File: src/rtl/avgpool_div_pkg.sv
// avgpool_div_pkg: constants and FSM encoding shared by the averaging divider.
//   FRAC_BITS : fractional bits of the reciprocal table (Q3.13).
//   ROUND     : half-LSB added before the final arithmetic shift.
//   ROM_DEPTH : number of reciprocal entries (window sizes 1..64).
package avgpool_div_pkg;

    localparam int unsigned FRAC_BITS = 13;
    localparam int unsigned ROUND     = 4096;
    localparam int unsigned ROM_DEPTH = 64;
    localparam int unsigned IDX_W     = 6;
    localparam int unsigned FRAC_W    = 16;

    typedef enum logic [2:0] {
        StIdle,
        StLookup,
        StMul,
        StRnd,
        StOut
    } state_e;

endpackage

File: src/rtl/avgpool_recip_rom.sv
// avgpool_recip_rom: reciprocal table, entry i = floor(8192 / (i + 1)).
// Ports:
//   clk_i  : clock
//   idx_i  : window size minus one (0..63)
//   frac_o : registered Q3.13 reciprocal, valid one cycle after idx_i
module avgpool_recip_rom
    import avgpool_div_pkg::*;
(
    input  logic              clk_i,
    input  logic [IDX_W-1:0]  idx_i,
    output logic [FRAC_W-1:0] frac_o
);

    logic [FRAC_W-1:0] rom_tbl [ROM_DEPTH];

    for (genvar i = 0; i < ROM_DEPTH; i++) begin : g_tbl
        assign rom_tbl[i] = FRAC_W'((1 << FRAC_BITS) / (i + 1));
    end

    // No reset: the value is only consumed one cycle after a valid index.
    always_ff @(posedge clk_i) begin
        frac_o <= rom_tbl[idx_i];
    end

endmodule

File: src/rtl/avgpool_div_arb.sv
// avgpool_div_arb: round-robin arbiter feeding one shared window-average unit.
// A granted requester's sum is multiplied by a reciprocal of its window size,
// rounded, saturated and presented on the output until accepted.
// Ports:
//   clk, rst_n           : clock, asynchronous active-low reset
//   req_valid/req_ready  : per-requester handshake (ready one-hot or zero)
//   req_sum              : NREQ signed DW-bit window sums, slice i = requester i
//   req_cnt              : NREQ 6-bit window sizes minus one
//   out_valid/out_ready  : result handshake
//   out_data, out_id     : signed average and owning requester index
//   busy                 : high whenever a transaction is in flight
module avgpool_div_arb
    import avgpool_div_pkg::*;
#(
    parameter int unsigned NREQ = 4,
    parameter int unsigned DW   = 24,
    parameter int unsigned OW   = 16
) (
    input  logic              clk,
    input  logic              rst_n,
    input  logic [NREQ-1:0]   req_valid,
    output logic [NREQ-1:0]   req_ready,
    input  logic [NREQ*DW-1:0] req_sum,
    input  logic [NREQ*6-1:0] req_cnt,
    output logic              out_valid,
    input  logic              out_ready,
    output logic [OW-1:0]     out_data,
    output logic [2:0]        out_id,
    output logic              busy
);

    localparam int unsigned PW = DW + 17;

    localparam logic signed [PW-1:0] RoundC = PW'(ROUND);
    localparam logic signed [PW-1:0] OutMax = {{(PW - OW + 1){1'b0}}, {(OW - 1){1'b1}}};
    localparam logic signed [PW-1:0] OutMin = {{(PW - OW + 1){1'b1}}, {(OW - 1){1'b0}}};

    state_e state_q, state_d;

    logic [2:0]             ptr_q, ptr_d;
    logic signed [DW-1:0]   sum_q;
    logic [IDX_W-1:0]       idx_q;
    logic [2:0]             id_q;
    logic signed [PW-1:0]   prod_q, prod_d;
    logic [OW-1:0]          out_data_q, out_data_d;
    logic [2:0]             out_id_q;

    logic [FRAC_W-1:0]      frac;
    logic [2:0]             grant;
    logic                   grant_vld;
    logic [DW-1:0]          sum_sel;
    logic [IDX_W-1:0]       cnt_sel;
    logic                   accept;
    logic signed [PW-1:0]   sum_ext, frac_ext, rnd_full;

    // Round-robin search: first valid at or above ptr, else first valid below it.
    always_comb begin
        grant     = '0;
        grant_vld = 1'b0;
        for (int i = 0; i < int'(NREQ); i++) begin
            if (!grant_vld && req_valid[i] && i >= int'(ptr_q)) begin
                grant     = 3'(i);
                grant_vld = 1'b1;
            end
        end
        for (int i = 0; i < int'(NREQ); i++) begin
            if (!grant_vld && req_valid[i] && i < int'(ptr_q)) begin
                grant     = 3'(i);
                grant_vld = 1'b1;
            end
        end
    end

    always_comb begin
        sum_sel = '0;
        cnt_sel = '0;
        for (int i = 0; i < int'(NREQ); i++) begin
            if (grant == 3'(i)) begin
                sum_sel = req_sum[i*DW +: DW];
                cnt_sel = req_cnt[i*6 +: 6];
            end
        end
    end

    assign accept = (state_q == StIdle) && grant_vld;

    always_comb begin
        ptr_d = ptr_q;
        if (accept) begin
            ptr_d = (grant == 3'(NREQ - 1)) ? 3'd0 : grant + 3'd1;
        end
    end

    avgpool_recip_rom u_rom (
        .clk_i  (clk),
        .idx_i  (idx_q),
        .frac_o (frac)
    );

    // Signed sum times zero-extended unsigned fraction.
    assign sum_ext  = PW'(sum_q);
    assign frac_ext = $signed(PW'(frac));
    assign prod_d   = sum_ext * frac_ext;

    assign rnd_full = (prod_q + RoundC) >>> FRAC_BITS;

    always_comb begin
        if (rnd_full > OutMax) begin
            out_data_d = OutMax[OW-1:0];
        end else if (rnd_full < OutMin) begin
            out_data_d = OutMin[OW-1:0];
        end else begin
            out_data_d = rnd_full[OW-1:0];
        end
    end

    // FSM: state register
    always_ff @(posedge clk or negedge rst_n) begin
        if (!rst_n) begin
            state_q <= StIdle;
        end else begin
            state_q <= state_d;
        end
    end

    // FSM: next state
    always_comb begin
        state_d = state_q;
        unique case (state_q)
            StIdle:   if (grant_vld) state_d = StLookup;
            StLookup: state_d = StMul;
            StMul:    state_d = StRnd;
            StRnd:    state_d = StOut;
            StOut:    if (out_ready) state_d = StIdle;
            default:  state_d = StIdle;
        endcase
    end

    // FSM: outputs; ready is also held low while reset is asserted
    always_comb begin
        req_ready = '0;
        if (state_q == StIdle && grant_vld && rst_n) begin
            req_ready = NREQ'(1) << grant;
        end
        out_valid = (state_q == StOut);
        busy      = (state_q != StIdle);
    end

    always_ff @(posedge clk or negedge rst_n) begin
        if (!rst_n) begin
            ptr_q      <= '0;
            sum_q      <= '0;
            idx_q      <= '0;
            id_q       <= '0;
            prod_q     <= '0;
            out_data_q <= '0;
            out_id_q   <= '0;
        end else begin
            ptr_q <= ptr_d;
            if (accept) begin
                sum_q <= $signed(sum_sel);
                idx_q <= cnt_sel;
                id_q  <= grant;
            end
            if (state_q == StMul) begin
                prod_q <= prod_d;
            end
            if (state_q == StRnd) begin
                out_data_q <= out_data_d;
                out_id_q   <= id_q;
            end
        end
    end

    assign out_data = out_data_q;
    assign out_id   = out_id_q;

endmodule

File: config.mk
export PLATFORM = asap7
export DESIGN_NAME = avgpool_div_arb
export DESIGN_NICKNAME = d
export VERILOG_FILES = /design/src/rtl/avgpool_div_pkg.sv /design/src/rtl/avgpool_recip_rom.sv /design/src/rtl/avgpool_div_arb.sv
export SDC_FILE = /design/constraint.sdc
export NUM_CORES = 1
export LEC_CHECK = 0
export BUFFER_PORTS_ARGS = -buffer_cell BUFx2_ASAP7_75t_R
export CORE_ASPECT_RATIO = 1.4
export CORE_MARGIN = 1
export CORE_UTILIZATION = 50
export CORNER = TC
export CTS_BUF_LIST = BUFx2_ASAP7_75t_R
export DETAILED_ROUTE_END_ITERATION = 8
export PLACE_DENSITY = 0.71
export SETUP_SLACK_MARGIN = 15.0
export SYNTH_ARGS = -nofsm -noshare
export SYNTH_HDL_FRONTEND = slang
export SYNTH_HIERARCHICAL = 1
export SYNTH_MINIMUM_KEEP_SIZE = 0
export SYNTH_SLANG_ARGS = --single-unit
File: constraint.sdc
# times in ps, capacitances in fF
create_clock -name clk -period 980 [get_ports clk]
set_clock_uncertainty 5 [all_clocks]
set_input_delay 98 -clock clk [delete_from_list [all_inputs] [get_ports clk]]
set_output_delay 98 -clock clk [all_outputs]
set_load 5 [all_outputs]
File: asap7_excerpts/config.mk
# Some lines of asap7/config.mk
# The design's config.mk overrides what is set with ?=.
export DONT_USE_CELLS          = *x1p*_ASAP7* *xp*_ASAP7*
export DONT_USE_CELLS          += SDF* ICG*
export PLACE_DENSITY ?= 0.60
export MIN_ROUTING_LAYER       ?= M2
export MIN_CLK_ROUTING_LAYER   ?= M4
export MAX_ROUTING_LAYER       ?= M7
File: asap7_excerpts/tech.lef
# Some lines of asap7/lef/asap7_tech_1x_201209.lef
LAYER M1
  TYPE ROUTING ;
  DIRECTION VERTICAL ;
  PITCH 0.036 ;
  WIDTH 0.018 ;
END M1
LAYER M2
  TYPE ROUTING ;
  DIRECTION HORIZONTAL ;
  WIDTH 0.018 ;
  PITCH 0.045 0.036 ;
END M2
LAYER M3
  TYPE ROUTING ;
  DIRECTION VERTICAL ;
  PITCH 0.036 ;
  WIDTH 0.018 ;
END M3
LAYER M4
  TYPE ROUTING ;
  DIRECTION HORIZONTAL ;
  PITCH 0.048 ;
  WIDTH 0.024 ;
END M4
LAYER M5
  TYPE ROUTING ;
  DIRECTION VERTICAL ;
  PITCH 0.048 ;
  WIDTH 0.024 ;
END M5
LAYER M6
  TYPE ROUTING ;
  DIRECTION HORIZONTAL ;
  PITCH 0.064 ;
  WIDTH 0.032 ;
END M6
LAYER M7
  TYPE ROUTING ;
  DIRECTION VERTICAL ;
  PITCH 0.064 ;
  WIDTH 0.032 ;
  TYPE ROUTING ;
  DIRECTION VERTICAL ;
END M7
# Some lines of asap7/lef/asap7sc7p5t_28_R_1x_220121a.lef
SITE asap7sc7p5t
  CLASS CORE ;
  SIZE 0.054 BY 0.270 ;
END asap7sc7p5t
File: asap7_excerpts/setRC.tcl
# Some lines of asap7/setRC.tcl
# kohm/um and fF/um, for estimates until the routed wires are extracted.
set_layer_rc -layer M2 -resistance 4.62311E-02 -capacitance 1.84542E-01
set_layer_rc -layer M3 -resistance 3.63251E-02 -capacitance 1.53955E-01
set_layer_rc -layer M4 -resistance 2.03083E-02 -capacitance 1.89434E-01
set_layer_rc -layer M5 -resistance 1.93005E-02 -capacitance 1.71593E-01
set_layer_rc -layer M6 -resistance 1.18619E-02 -capacitance 1.76146E-01
set_layer_rc -layer M7 -resistance 1.25311E-02 -capacitance 1.47030E-01
set_wire_rc -signal -resistance 3.23151E-02 -capacitance 1.73323E-01
set_wire_rc -clock -resistance 5.13971E-02 -capacitance 1.44549E-01
File: asap7_excerpts/cells.lib
/* An excerpt, not the whole library; the values are those that the flow read. Cells: for some kinds
   of gate, the type with the most instances after synthesis of the first run. Some cells of the
   worst setup path after synthesis of the first run are included. Delay tables are given for some
   arcs of that path. The other tables are samples, cut to their first index points. All files have
   the units and conditions of the first. Other cells, attributes and tables are omitted. */
/* asap7/lib/NLDM/asap7sc7p5t_INVBUF_RVT_TT_nldm_220122.lib.gz */
library (asap7sc7p5t_INVBUF_RVT_TT_nldm_211120) {
  delay_model : table_lookup;
  capacitive_load_unit (1,ff);
  leakage_power_unit : "1pW";
  time_unit : "1ps";
  voltage_unit : "1V";
  input_threshold_pct_fall : 50;
  input_threshold_pct_rise : 50;
  nom_temperature : 25;
  nom_voltage : 0.7;
  output_threshold_pct_fall : 50;
  output_threshold_pct_rise : 50;
  slew_lower_threshold_pct_fall : 10;
  slew_lower_threshold_pct_rise : 10;
  slew_upper_threshold_pct_fall : 90;
  slew_upper_threshold_pct_rise : 90;
  operating_conditions (PVT_0P7V_25C) {
    process : 1;
    temperature : 25;
    voltage : 0.7;
  }
  lu_table_template (delay_template_7x7_x1) {
    variable_1 : input_net_transition;
    variable_2 : total_output_net_capacitance;
  }
  cell (BUFx2_ASAP7_75t_R) {
    area : 0.0729;
    pin (Y) {
      direction : output;
      function : "A";
      max_capacitance : 92.16;
      timing () {
        related_pin : "A";
        timing_sense : positive_unate;
        timing_type : combinational;
        cell_rise (delay_template_7x7_x1) {
          index_1 ("5, 10, 20, 40, 80, 160, 320");
          index_2 ("1.44, 2.88, 5.76, 11.52, 23.04, 46.08, 92.16");
          values ( \
            "17.1391, 20.4947, 26.5415, 38.1179, 60.9729, 106.576, 197.685", \
            "18.9382, 22.2233, 28.3809, 39.8884, 62.7182, 108.327, 199.436", \
            "22.2077, 25.515, 31.5351, 43.0399, 65.9169, 111.526, 202.637", \
            "27.6291, 31.04, 37.1229, 48.6769, 71.4952, 117.088, 208.215", \
            "34.9755, 38.488, 44.615, 56.2311, 79.1033, 124.755, 215.846", \
            "44.65, 48.4698, 54.6971, 66.3408, 89.2373, 135.164, 226.117", \
            "56.8816, 61.3067, 67.9985, 79.7046, 102.412, 148.057, 239.265" \
          );
        }
      }
    }
    pin (A) {
      direction : input;
      capacitance : 0.534279;
    }
  }
  cell (INVx1_ASAP7_75t_R) {
    area : 0.04374;
    leakage_power () {
      value : 51.1588;
    }
    pin (Y) {
      direction : output;
      function : "!A";
      max_capacitance : 46.08;
    }
    pin (A) {
      direction : input;
      capacitance : 0.619928;
    }
  }
}
/* asap7/lib/NLDM/asap7sc7p5t_SIMPLE_RVT_TT_nldm_211120.lib.gz */
library (asap7sc7p5t_SIMPLE_RVT_TT_nldm_211120) {
  lu_table_template (delay_template_7x7_x1) {
    variable_1 : input_net_transition;
    variable_2 : total_output_net_capacitance;
  }
  power_lut_template (power_template_7x7_x1) {
    variable_1 : input_transition_time;
    variable_2 : total_output_net_capacitance;
  }
  cell (AND2x2_ASAP7_75t_R) {
    area : 0.08748;
    leakage_power () {
      value : 149.786;
    }
    pin (Y) {
      direction : output;
      function : "(A * B)";
      max_capacitance : 92.16;
    }
    pin (A) {
      direction : input;
      capacitance : 0.483326;
    }
    pin (B) {
      direction : input;
      capacitance : 0.526322;
    }
  }
  cell (AND4x1_ASAP7_75t_R) {
    area : 0.10206;
    pin (Y) {
      direction : output;
      function : "(A * B * C * D)";
      max_capacitance : 46.08;
      timing () {
        related_pin : "C";
        timing_sense : positive_unate;
        timing_type : combinational;
        cell_fall (delay_template_7x7_x1) {
          index_1 ("5, 10, 20, 40, 80, 160, 320");
          index_2 ("0.72, 1.44, 2.88, 5.76, 11.52, 23.04, 46.08");
          values ( \
            "15.4889, 18.1904, 23.1494, 32.6273, 51.3427, 88.7078, 163.328", \
            "17.2999, 20.0304, 24.949, 34.4125, 53.1423, 90.5027, 165.12", \
            "20.7976, 23.5052, 28.4402, 37.9153, 56.6586, 94.0256, 168.648", \
            "26.3969, 29.1958, 34.2099, 43.7206, 62.4845, 99.8579, 174.484", \
            "33.9494, 36.8905, 42.0446, 51.5928, 70.4404, 107.837, 182.466", \
            "43.8102, 47.0604, 52.4194, 62.1457, 80.9593, 118.422, 193.137", \
            "56.9642, 60.6823, 66.5318, 76.4579, 95.2125, 132.589, 207.328" \
          );
        }
      }
    }
    pin (A) {
      direction : input;
      capacitance : 0.59462;
    }
    pin (B) {
      direction : input;
      capacitance : 0.552521;
    }
    pin (C) {
      direction : input;
      capacitance : 0.549304;
    }
    pin (D) {
      direction : input;
      capacitance : 0.567779;
    }
  }
  cell (FAx1_ASAP7_75t_R) {
    area : 0.20412;
    leakage_power () {
      value : 212.189;
    }
    pin (CON) {
      direction : output;
      function : "(!A * !B) + (!A * !CI) + (!B * !CI)";
      max_capacitance : 46.08;
      internal_power () {
        related_pin : "CI";
        when : "(!A * B)";
        rise_power (power_template_7x7_x1) {
          index_1 ("5, 10");
          index_2 ("0.72, 1.44");
          values ( \
            "0.210659, 0.211477", \
            "0.209169, 0.209889" \
          );
        }
      }
    }
    pin (SN) {
      direction : output;
      function : "(A * B * !CI) + (A * !B * CI) + (!A * B * CI) + (!A * !B * !CI)";
      max_capacitance : 46.08;
    }
    pin (A) {
      direction : input;
      capacitance : 1.82696;
    }
    pin (B) {
      direction : input;
      capacitance : 1.99671;
    }
    pin (CI) {
      direction : input;
      capacitance : 1.49446;
    }
  }
}
* Use of the excerpt's cells after synthesis of the first run
** Cells by type
- INVx1 :: number 715, area of all instances 31.274 um^2
- AND2x2 :: number 397, area of all instances 34.730 um^2
- FAx1 :: number 345, area of all instances 70.421 um^2
- BUFx2 :: number 135, area of all instances 9.842 um^2
- AND4x1 :: number 16, area of all instances 1.633 um^2
- other types (39) :: number 1084, area of all instances 149.518 um^2
- total :: number 2692, area of all instances 297.417 um^2

* Worst setup path after synthesis of the first run, arc by arc
Ideal clock, no wire load.
** Start of the path
- Path type :: register to register
- Launch clock arrival :: 0.0 ps
** Arc by arc
- DFFASRHQNx1 :: timing arc CLK to QN, edge in and out rise to rise, input slew 0.0 ps, load 0.53 fF, arc delay 48.2 ps
- BUFx2 :: timing arc A to Y, edge in and out rise to rise, input slew 17.2 ps, load 8.92 fF, arc delay 37.0 ps
- INVx1 :: timing arc A to Y, edge in and out rise to fall, input slew 42.6 ps, load 3.98 fF, arc delay 29.2 ps
- BUFx2 :: timing arc A to Y, edge in and out fall to fall, input slew 34.9 ps, load 5.79 fF, arc delay 37.1 ps
- BUFx2 :: timing arc A to Y, edge in and out fall to fall, input slew 24.2 ps, load 4.80 fF, arc delay 31.7 ps
- AND2x2 :: timing arc A to Y, edge in and out fall to fall, input slew 20.8 ps, load 2.00 fF, arc delay 26.9 ps
- FAx1 :: timing arc B to CON, edge in and out fall to rise, input slew 12.0 ps, load 1.94 fF, arc delay 32.4 ps
- XNOR2x2 :: timing arc A to Y, edge in and out rise to fall, input slew 53.5 ps, load 0.84 fF, arc delay 43.9 ps
- XNOR2x2 :: timing arc B to Y, edge in and out fall to rise, input slew 10.3 ps, load 0.94 fF, arc delay 28.7 ps
- XNOR2x2 :: timing arc B to Y, edge in and out rise to fall, input slew 10.5 ps, load 1.49 fF, arc delay 35.9 ps
- FAx1 :: timing arc CI to SN, edge in and out fall to fall, input slew 12.4 ps, load 0.62 fF, arc delay 36.8 ps
- INVx1 :: timing arc A to Y, edge in and out fall to rise, input slew 24.3 ps, load 1.49 fF, arc delay 16.7 ps
- [... 7 more ...]
- XOR2x2 :: timing arc B to Y, edge in and out fall to rise, input slew 58.7 ps, load 2.95 fF, arc delay 51.5 ps
- NAND2x1 :: timing arc B to Y, edge in and out rise to fall, input slew 20.4 ps, load 1.70 fF, arc delay 14.0 ps
- OR3x1 :: timing arc A to Y, edge in and out fall to fall, input slew 16.6 ps, load 2.17 fF, arc delay 35.3 ps
- OA21x2 :: timing arc A1 to Y, edge in and out fall to fall, input slew 21.6 ps, load 0.98 fF, arc delay 26.9 ps
- OA21x2 :: timing arc A2 to Y, edge in and out fall to fall, input slew 9.9 ps, load 0.59 fF, arc delay 23.0 ps
- OR3x1 :: timing arc A to Y, edge in and out fall to fall, input slew 8.5 ps, load 0.53 fF, arc delay 25.5 ps
- AND2x2 :: timing arc B to Y, edge in and out fall to fall, input slew 10.7 ps, load 2.12 fF, arc delay 22.4 ps
- OA21x2 :: timing arc A2 to Y, edge in and out fall to fall, input slew 12.2 ps, load 1.70 fF, arc delay 26.4 ps
- AO21x1 :: timing arc B to Y, edge in and out fall to fall, input slew 13.2 ps, load 1.07 fF, arc delay 24.4 ps
- AND4x1 :: timing arc C to Y, edge in and out fall to fall, input slew 13.2 ps, load 0.48 fF, arc delay 17.5 ps
- AO221x1 :: timing arc C to Y, edge in and out fall to fall, input slew 7.2 ps, load 1.24 fF, arc delay 32.4 ps
- NOR3x1 :: timing arc C to Y, edge in and out fall to rise, input slew 15.8 ps, load 0.56 fF, arc delay 14.2 ps
** At the end point
- Arrival :: 919.1 ps
- Data required time :: 950.5 ps
- Path slack :: 31.3 ps

==> metrics.csv, run 1 <==
stage,metric,value,unit
status,status,completed,
floorplan,DIE AREA,698,µm²
timing,Slew HR,23.8,%
placed_design,placed cells,3050,
placed_design,hpwl dp,5.07,mm
timing,fmax,1080,MHz
timing,RSZ-0062 raised after global routing,no,
setup_path,CP max stage cell,FAx1,
floorplan,IO Pins,152,
timing,min Tclk post-route,927,ps
placed_design,Placed Area,312,µm²
route,via count,20600,
setup_path,kind of critical path,reg2reg,
route,WL/cell,1.87,µm
global_route,GRT Residual Overflow,0,
yosys,syn avg cell area,0.110,µm²
cts,CTS tree,done,
timing,setup TNS,0,ps
floorplan,# rows,106,
worst_hold_path,Hold WC Path Type,in2async,
cts,H-tree depth,3,
placed_design,port buffer count,150,
route,initial DRC count,637,
global_route,Tot GR Track Use,10.5,%
route,DR DRC count,0,
yosys,Netlist Area Pre-Place,297,µm²
timing,Final Hold Fails,0,
global_route,first-pass GRT wire length,9.83,mm
cells_and_area,Sequential Area,35.9,µm²
cts,CTS root buffer,BUFx2,
setup_path,worst stage delay on the critical path,97,ps
yosys,#FFs+latches synth,98,
timing,fin crit share,94.6,%
cells_and_area,nets@finish,3343,
cells_and_area,filler cell count,3119,
cells_and_area,fin area,316,µm²
setup_path,CP Data Required Time,1036,ps
cts,clock buffer depth,2,
route,DR pass1 iterations,4,
global_route,vias in the first global route,20600,
yosys,post-synth cell types,44,
cts,CTS Buf Count,9,
timing,final setup fails,0,
yosys,sequential area share after synthesis,12.1,%
cells_and_area,# diodes,0,
floorplan,Die Ht,30.9,µm
yosys,yosys warns,33,
setup_path,Crit. End Element,flop,
cells_and_area,area added between synthesis and finish,6.21,%
timing,pin slew with the least headroom to its limit,244,ps
cells_and_area,Post-Layout Cell Count,3088,
run,Max-cap violations,0,
floorplan,initial cell density of the core,50.5,%
setup_path,CP max FO,12,
placed_design,GPL Wtd Cong,0.586,
route,Routed Antenna Nets,0,
setup_path,Worst Setup Start Kind,flop,
cts,Skew-Pair Late Insertion Delay,83,ps
route,Via density,6.68,
yosys,Post-Synthesis Cells,2692,
route,final WL,5.77,mm
floorplan,Die Span X,22.6,µm
cells_and_area,area of the multi-input gates,219,µm²
yosys,ys async rst share,85.7,%
cts,Sink Count,98,
cts,"Hold-fix buffers, CTS",0,
timing,"Worst Setup Slack, final",52.7,ps
setup_path,CP Cell Sequence,"INVx1, BUFx3, AND2x2, FAx1, INVx1, FAx1, INVx1, FAx1, INVx1, FAx1, INVx1, FAx1, INVx1, FAx1, XOR2x2, AND2x2, AND3x1, AND4x1, AOI21x1, OA211x2, OA21x2, OA211x2, AOI221x1",
floorplan,floorplan core area,589,µm²
cells_and_area,layout cell share with drive strength beyond 1,37.8,%
global_route,largest net degree at the start of global routing,57,
timing,fin. max-slew vios,0,
placed_design,Setup Slack @ Placement,32.0,ps
setup_path,crit path DAT,983,ps
yosys,top_reg_cell synth,DFFASRHQNx1,
cts,Clock transition at path regs,54,ps
[per-stage QoR]
step	util, %	hold WS (ps)
final	53.6	14.2
after global routing	53.6	7.76
after CTS	53.3	9.33
after detailed placement	53.1	52.3
after global placement	53.1	52.2
after floorplan	-	49.9
[worst max-delay path, delay by kind of cell, from the launching register on]
| kind | cells | cell delay (ps) |
|---|---|---|
| simple gates | 4 | 132 |
| compound gates | 5 | 137 |
| fa+ha+maj | 6 | 311 |
| flops | 1 | 75 |
| buf+inv | 7 | 188 |
| xor+xnor | 1 | 50 |
[layout make-up]
| cell class | count | area share, % |
|---|---|---|
| clock inverters | 6 | 0.226 |
| well taps | 212 | 1.96 |
| clock buffers | 10 | 0.231 |
| tie cells | 87 | 1.20 |
| repair buffers | 226 | 5.64 |
| inverters | 717 | 10.0 |
| multi-input cells | 1732 | 69.4 |
| flip-flops and latches | 98 | 11.4 |
[layer usage]
metal / vias up / GRT usage, % / wire, µm
M7: - / 0.174 / 12
M6: 2 / 0.0543 / 3
M5: 2 / 1.91 / 107
M4: 82 / 2.65 / 570
M3: 1131 / 23.8 / 3240
M2: 11700 / 22.1 / 1840
M1: 7654 / - / -
[worst paths after layout]
kind / start / endpoint / slack, ps / cells after the start
max: sum_q[15] / prod_q[38] / 53 / 23
min: rst_n / id_q[1] / 14 / 1
max reg2reg: sum_q[15] / prod_q[38] / 53 / 23
min reg2reg: out_data[3] / out_data[3] / 50 / 1
max in group asynchronous: rst_n / out_data[3] / 807 / 2
min in group clk: out_ready / state_q[2] / 29 / 3
[state kept, by name (all words and copies together), names as in the netlist]
register	flops
prod_q	29
sum_q	24
out_data	16
u_rom/frac_o	14
idx_q	6
state_q	3
id_q	2
out_id	2
ptr_q	2
[repair_timing]
action / CTS / global route
hold endpoints to repair: 0 / 0
setup endpoints to repair: 0 / 8
gates resized for setup: 0 / 10
setup buffers: 0 / 22
[synth_stat cells, types with 14 or more instances]
master	count	area share, %
OA21x2	97	3.3
MAJx2	65	2.9
OA211x2	22	0.86
NAND2x1	113	3.3
INVx1	715	11
OAI21x1	20	0.78
FAx1	345	24
AND3x1	46	1.4
OR2x2	52	1.5
AOI22x1	16	0.78
AOI21x1	24	0.94
AO22x1	24	1.1
AO21x1	120	3.5
OR3x1	62	1.8
NOR2x1	50	1.5
AND2x2	397	12
AO222x2	16	0.94
XNOR2x2	118	6.4
DFFASRHQNx1	84	11
BUFx2	135	3.3
XOR2x2	49	2.6
AND4x1	16	0.55
DFFHQNx1	14	1.4
[layout by cell type (no fill, tap or decap), types with 20 or more instances in the layout]
cell,count
AND2x2,397
AND3x1,46
AO21x1,120
AO22x1,24
AOI21x1,24
BUFx2,159
BUFx3,73
DFFASRHQNx1,84
FAx1,345
INVx1,706
MAJx2,65
NAND2x1,113
NOR2x1,50
OA211x2,22
OA21x2,97
OAI21x1,20
OR2x2,52
OR3x1,62
TIEHIx1,84
XNOR2x2,118
XOR2x2,49
[kinds of logic (layout without fill, tap and decap cells)]
family	Yosys count	in the layout	share of synthesized area [%]
AO/OA/AOI/OAI	389	389	15.2
XOR/XNOR	167	167	9.01
adder cells (fa/ha/maj)	410	410	26.5
buffers and inverters	859	959	14.2
flip-flops	98	98	12.1
other	3	87	0.0441
AND/OR/NAND/NOR	766	766	22.9
Power of run 1 is not shown: default switching activity piles up to over one toggle a cycle in this logic, so the estimate is an artifact.
==> inputs of run 2 (changes only) <==
==> constraint.sdc (replaced) <==
# times in ps, capacitances in fF
create_clock -name clk -period 980 [get_ports clk]
set_clock_uncertainty 5 [all_clocks]
set_input_delay 98 -clock clk [delete_from_list [all_inputs] [get_ports clk]]
set_output_delay 98 -clock clk [all_outputs]
set_load 0.5 [all_outputs]
==> run 2 against run 1 <==
Net effect:
- wire length is 0.19% higher
- critical path depth is 1 lower
- core utilization is 0.052 points higher
- non-clock buffer count is 3 higher
- first-iteration DRC count is 8.9% lower
- fmax hardly changed
- count of clock-buffer cells in the layout stayed put
- critical endpoint is now prod_q[27]
- highest routed layer is now M5
==> metrics.csv, run 2 (same netlist as run 1, synthesis figures left out) <==
stage,metric,value,unit
timing,Final Hold Fails,0,
timing,Slew HR,24.1,%
route,DR pass1 iterations,4,
timing,fmax,1080,MHz
floorplan,# rows,106,
timing,Min Hold Slack,16.4,ps
cells_and_area,Biggest register,prod_q,
cts,Clock transition at path regs,53,ps
cells_and_area,# diodes,0,
timing,fin crit share,94.6,%
setup_path,CP max FO,12,
floorplan,DIE AREA,698,µm²
route,via count,20600,
timing,fin. max-slew vios,0,
setup_path,crit path DAT,981,ps
cells_and_area,"most common cell after layout, fill and taps aside",INVx1,
cells_and_area,"Core Util, Final",53.7,%
status,status,completed,
cts,clock buffer depth,2,
timing,setup TNS,0,ps
setup_path,Worst Setup Start Kind,flop,
floorplan,floorplan core area,589,µm²
setup_path,CP Data Required Time,1033,ps
global_route,first-pass GRT wire length,9.79,mm
cts,CTS Buf Count,9,
route,final WL,5.78,mm
worst_hold_path,Hold WC Path Type,in2async,
global_route,largest net degree at the start of global routing,57,
global_route,GRT Residual Overflow,0,
cts,H-tree depth,3,
route,initial DRC count,580,
cts,Sink Count,98,
cells_and_area,layout cell share with drive strength beyond 1,37.8,%
timing,pin slew with the least headroom to its limit,243,ps
placed_design,GPL Wtd Cong,0.586,
floorplan,Die Ht,30.9,µm
floorplan,IO Pins,152,
run,Max-cap violations,0,
cts,Skew-Pair Late Insertion Delay,81,ps
setup_path,kind of critical path,reg2reg,
route,Via density,6.66,
timing,min Tclk post-route,927,ps
cells_and_area,"commonest cells after routing, fill and taps aside","INVx1, AND2x2, FAx1, BUFx2, AO21x1",
cells_and_area,area added between synthesis and finish,6.31,%
cells_and_area,nets@finish,3346,
floorplan,initial cell density of the core,50.5,%
route,Routed Antenna Nets,0,
setup_path,RR Startpoint,sum_q[13],
placed_design,hpwl dp,5.07,mm
cts,CTS root buffer,BUFx2,
global_route,Tot GR Track Use,10.4,%
global_route,vias in the first global route,20600,
route,DR DRC count,0,
setup_path,Reg2Reg Depth,22,
placed_design,port buffer count,150,
floorplan,Die Span X,22.6,µm
setup_path,start point of the critical path,sum_q[13],
cells_and_area,max FFs per register,29,
timing,RSZ-0062 raised after global routing,no,
setup_path,Crit. End Element,flop,
timing,final setup fails,0,
route,WL/cell,1.87,µm
cts,CTS tree,done,
[run 2: cell types whose count changed in the layout (fill, tap and decap cells not counted)]
cell,before,now
BUFx3,73,75
INVx2,12,11
BUFx6f,4,5
INVx1,706,707
[run 2: timing repair]
item                                    in CTS  in global routing
hold endpoints to repair                     0                  0
endpoints found under the setup margin       0                  9
setup buffers                                0                 25
hold buffers                                 0                  0
resized for setup                            0                  9
[run 2: stage by stage]
step | instances | setup WS, ps | cell area (µm²)
after floorplan | 2776 | 31.3 | 301
after global placement | 3049 | 37.7 | 312
after detailed placement | 3049 | 31.9 | 312
after CTS | 3065 | 21.4 | 314
after global routing | 3091 | 15.7 | 316
final | 3091 | 52.7 | 316
[run 2: routing by layer]
metal | vias up | track usage (%) | wire [µm]
M7 | - | 0 | 0
M6 | 0 | 0 | 0
M5 | 0 | 1.97 | 115
M4 | 89 | 2.59 | 566
M3 | 1116 | 23.9 | 3270
M2 | 11700 | 21.8 | 1830
M1 | 7662 | - | -
[run 2: path summary, 6_finish.rpt]
check	end	slack, ps
hold / removal	id_q[0]	16
min in group clk	state_q[2]	30
max in group asynchronous	prod_q[16]	805
setup reg to reg	prod_q[27]	53
setup / recovery	prod_q[27]	53
hold reg to reg	out_data[15]	49
[run 2: final cells by class]
class | count | area [µm²]
fill | 3177 | 273
multi-input combinational | 1732 | 219
sequential | 98 | 35.9
inverter | 717 | 31.6
timing repair buffer | 229 | 18.2
tap | 212 | 6.18
tie | 87 | 3.81
clock buffer | 10 | 0.729
clock inverter | 6 | 0.714
[run 2: worst max-delay path, stage by stage, from the launching register on]
cell	delay [ps]
DFFASRHQNx1	74
INVx1	52
BUFx3	39
AND2x2	25
FAx1	42
INVx1	20
FAx1	42
INVx1	18
FAx1	43
INVx1	18
FAx1	46
INVx1	22
FAx1	42
INVx1	19
FAx1	109
XOR2x2	62
AND2x2	30
AND5x1	45
OAI21x1	21
AO21x1	35
AO21x1	38
OA211x2	38
AOI221x1	15
Power of run 2 is left out for the same reason.
==> inputs of run 3 (changes only) <==
--- a/config.mk
+++ b/config.mk
@@ -7,11 +7,12 @@
 export LEC_CHECK = 0
 export BUFFER_PORTS_ARGS = -buffer_cell BUFx2_ASAP7_75t_R
 export CORE_ASPECT_RATIO = 1.4
-export CORE_MARGIN = 1
+export CORE_MARGIN = 1.2
 export CORE_UTILIZATION = 50
 export CORNER = TC
 export CTS_BUF_LIST = BUFx2_ASAP7_75t_R
 export DETAILED_ROUTE_END_ITERATION = 8
+export MAX_ROUTING_LAYER = M5
 export PLACE_DENSITY = 0.71
 export SETUP_SLACK_MARGIN = 15.0
 export SYNTH_ARGS = -nofsm -noshare
==> run 3 against run 2 <==
Net effect:
- fmax is 0.54% lower
- final cell count hardly changed
- wire length is 1.6% higher
- critical path type unchanged
- first-iteration DRC count is 6.7% lower
- register-to-register slack worse by 5 ps
- largest cell class unchanged
- die area is 3.1% higher
- setup slack worse by 5.1 ps
- sequential cell count stayed put
- via count is 0.16% lower
- critical endpoint is now prod_q[39]
- highest routed layer unchanged
- global-route usage is 3.0 points higher
==> metrics.csv, run 3 (same netlist as run 1, synthesis figures left out) <==
stage,metric,value,unit
status,status,completed,
setup_path,Worst Setup Start Kind,flop,
cts,Sink Count,98,
global_route,GRT busiest layer,M3,
cts,H-tree depth,3,
timing,Final Hold Fails,0,
global_route,first-pass GRT wire length,9.90,mm
setup_path,"setup slack, reg-to-reg",48,ps
floorplan,floorplan core area,587,µm²
setup_path,RR Startpoint,u_rom/frac_o[11],
floorplan,# rows,106,
setup_path,Crit. End Element,flop,
setup_path,crit path DAT,991,ps
setup_path,kind of critical path,reg2reg,
placed_design,port buffer count,150,
setup_path,start point of the critical path,u_rom/frac_o[11],
cells_and_area,nets@finish,3348,
global_route,M4 GRT Util,2.24,%
route,DR pass1 iterations,4,
global_route,largest net degree at the start of global routing,55,
timing,fmax,1070,MHz
route,initial DRC count,541,
timing,pin slew with the least headroom to its limit,241,ps
cts,CTS Buf Count,9,
floorplan,DIE AREA,719,µm²
cells_and_area,# diodes,0,
setup_path,CP max stage cell,FAx1,
route,WL/cell,1.90,µm
setup_path,crit path to,prod_q[39],
route,DR DRC count,0,
setup_path,CP max FO,14,
cts,Clock transition at path regs,55,ps
cells_and_area,layout cell share with drive strength beyond 1,37.8,%
setup_path,worst stage delay on the critical path,92,ps
timing,setup TNS,0,ps
global_route,vias in the first global route,20600,
route,via count,20600,
floorplan,initial cell density of the core,50.6,%
cts,CTS root buffer,BUFx2,
route,final WL,5.87,mm
placed_design,hpwl dp,5.14,mm
floorplan,Die Ht,31.3,µm
floorplan,IO Pins,152,
setup_path,Reg2Reg Depth,26,
worst_hold_path,Hold WC Path Type,in2async,
global_route,Tot GR Track Use,13.4,%
cts,Skew-Pair Late Insertion Delay,83,ps
timing,min Tclk post-route,932,ps
run,Max-cap violations,0,
setup_path,CP Data Required Time,1039,ps
placed_design,GPL Wtd Cong,0.649,
setup_path,reg-to-reg endpoint,prod_q[39],
cts,CTS tree,done,
timing,RSZ-0062 raised after global routing,yes,
cells_and_area,area added between synthesis and finish,6.52,%
timing,final setup fails,0,
floorplan,Die Span X,23.0,µm
timing,Slew HR,24.7,%
route,Routed Antenna Nets,0,
route,Via density,6.65,
cts,"Hold-fix buffers, CTS",0,
cells_and_area,filler cell count,3182,
cells_and_area,Biggest register,prod_q,
cells_and_area,"most common cell after layout, fill and taps aside",INVx1,
cts,clock buffer depth,2,
global_route,M2 GRT Util,21.5,%
global_route,GRT Residual Overflow,0,
cells_and_area,max FFs per register,29,
cells_and_area,"commonest cells after routing, fill and taps aside","INVx1, AND2x2, FAx1, BUFx2, AO21x1",
timing,fin crit share,95.1,%
timing,fin. max-slew vios,0,
global_route,M3 Usage GRT,23.8,%
==> run 3: layout make-up <==
cell class	instances	area (µm²)	area share, %
Clock buffer	9	0.656	0.207
Clock inverter	7	1.15	0.364
Inverter	717	31.5	9.95
Multi-Input combinational cell	1732	219	69.2
Sequential cell	98	35.9	11.3
Tap cell	212	6.18	1.95
Tie cell	87	3.81	1.20
Timing Repair Buffer	231	18.4	5.82
==> run 3: through the flow <==
step                      std cells  instance area, µm²  hold slack [ps]  setup slack [ps]  utilization (%)
after global placement         3050                 312             52.1              31.2             53.2
after global routing           3093                 317             11.9              8.09             53.9
after CTS                      3072                 315             17.6              22.7             53.6
after detailed placement       3050                 312             52.3              11.1             53.2
after floorplan                2776                 301             49.9              31.3                -
final                          3093                 317             19.7              47.6             53.9
==> run 3: what timing repair did <==
action | 4_1_cts | 5_1_grt
setup buffers | 6 | 20
resized for setup | 0 | 6
setup endpoints to repair | 3 | 7
pin swaps | 2 | 13
==> run 3: how the worst min path moves through the flow <==
stage	cells past startpoint	startpoint	endpoint
2_1_floorplan	1	out_data[15]	out_data[15]
3_3_place_gp	1	out_data[7]	out_data[7]
3_5_place_dp	1	out_data[6]	out_data[6]
4_1_cts	1	rst_n	sum_q[22]
5_1_grt	1	rst_n	sum_q[21]
6_report	1	rst_n	sum_q[22]
==> run 3: metal layers <==
metal	wire, µm	vias up
M1	-	7669
M2	1910	11700
M3	3310	1107
M4	527	70
M5	124	0
M6	0	0
M7	0	-
==> run 3: critical path: cells and delay by family, from the launching register on <==
family / cells / cell delay (ps)
adders and majority gates: 6 / 287
buffers and inverters: 7 / 197
and+or+nand+nor: 7 / 161
AOI/OAI and AO/OA: 5 / 139
DFF: 1 / 58
xor gates and xnor gates: 1 / 57
Power of run 3 is left out for the same reason.
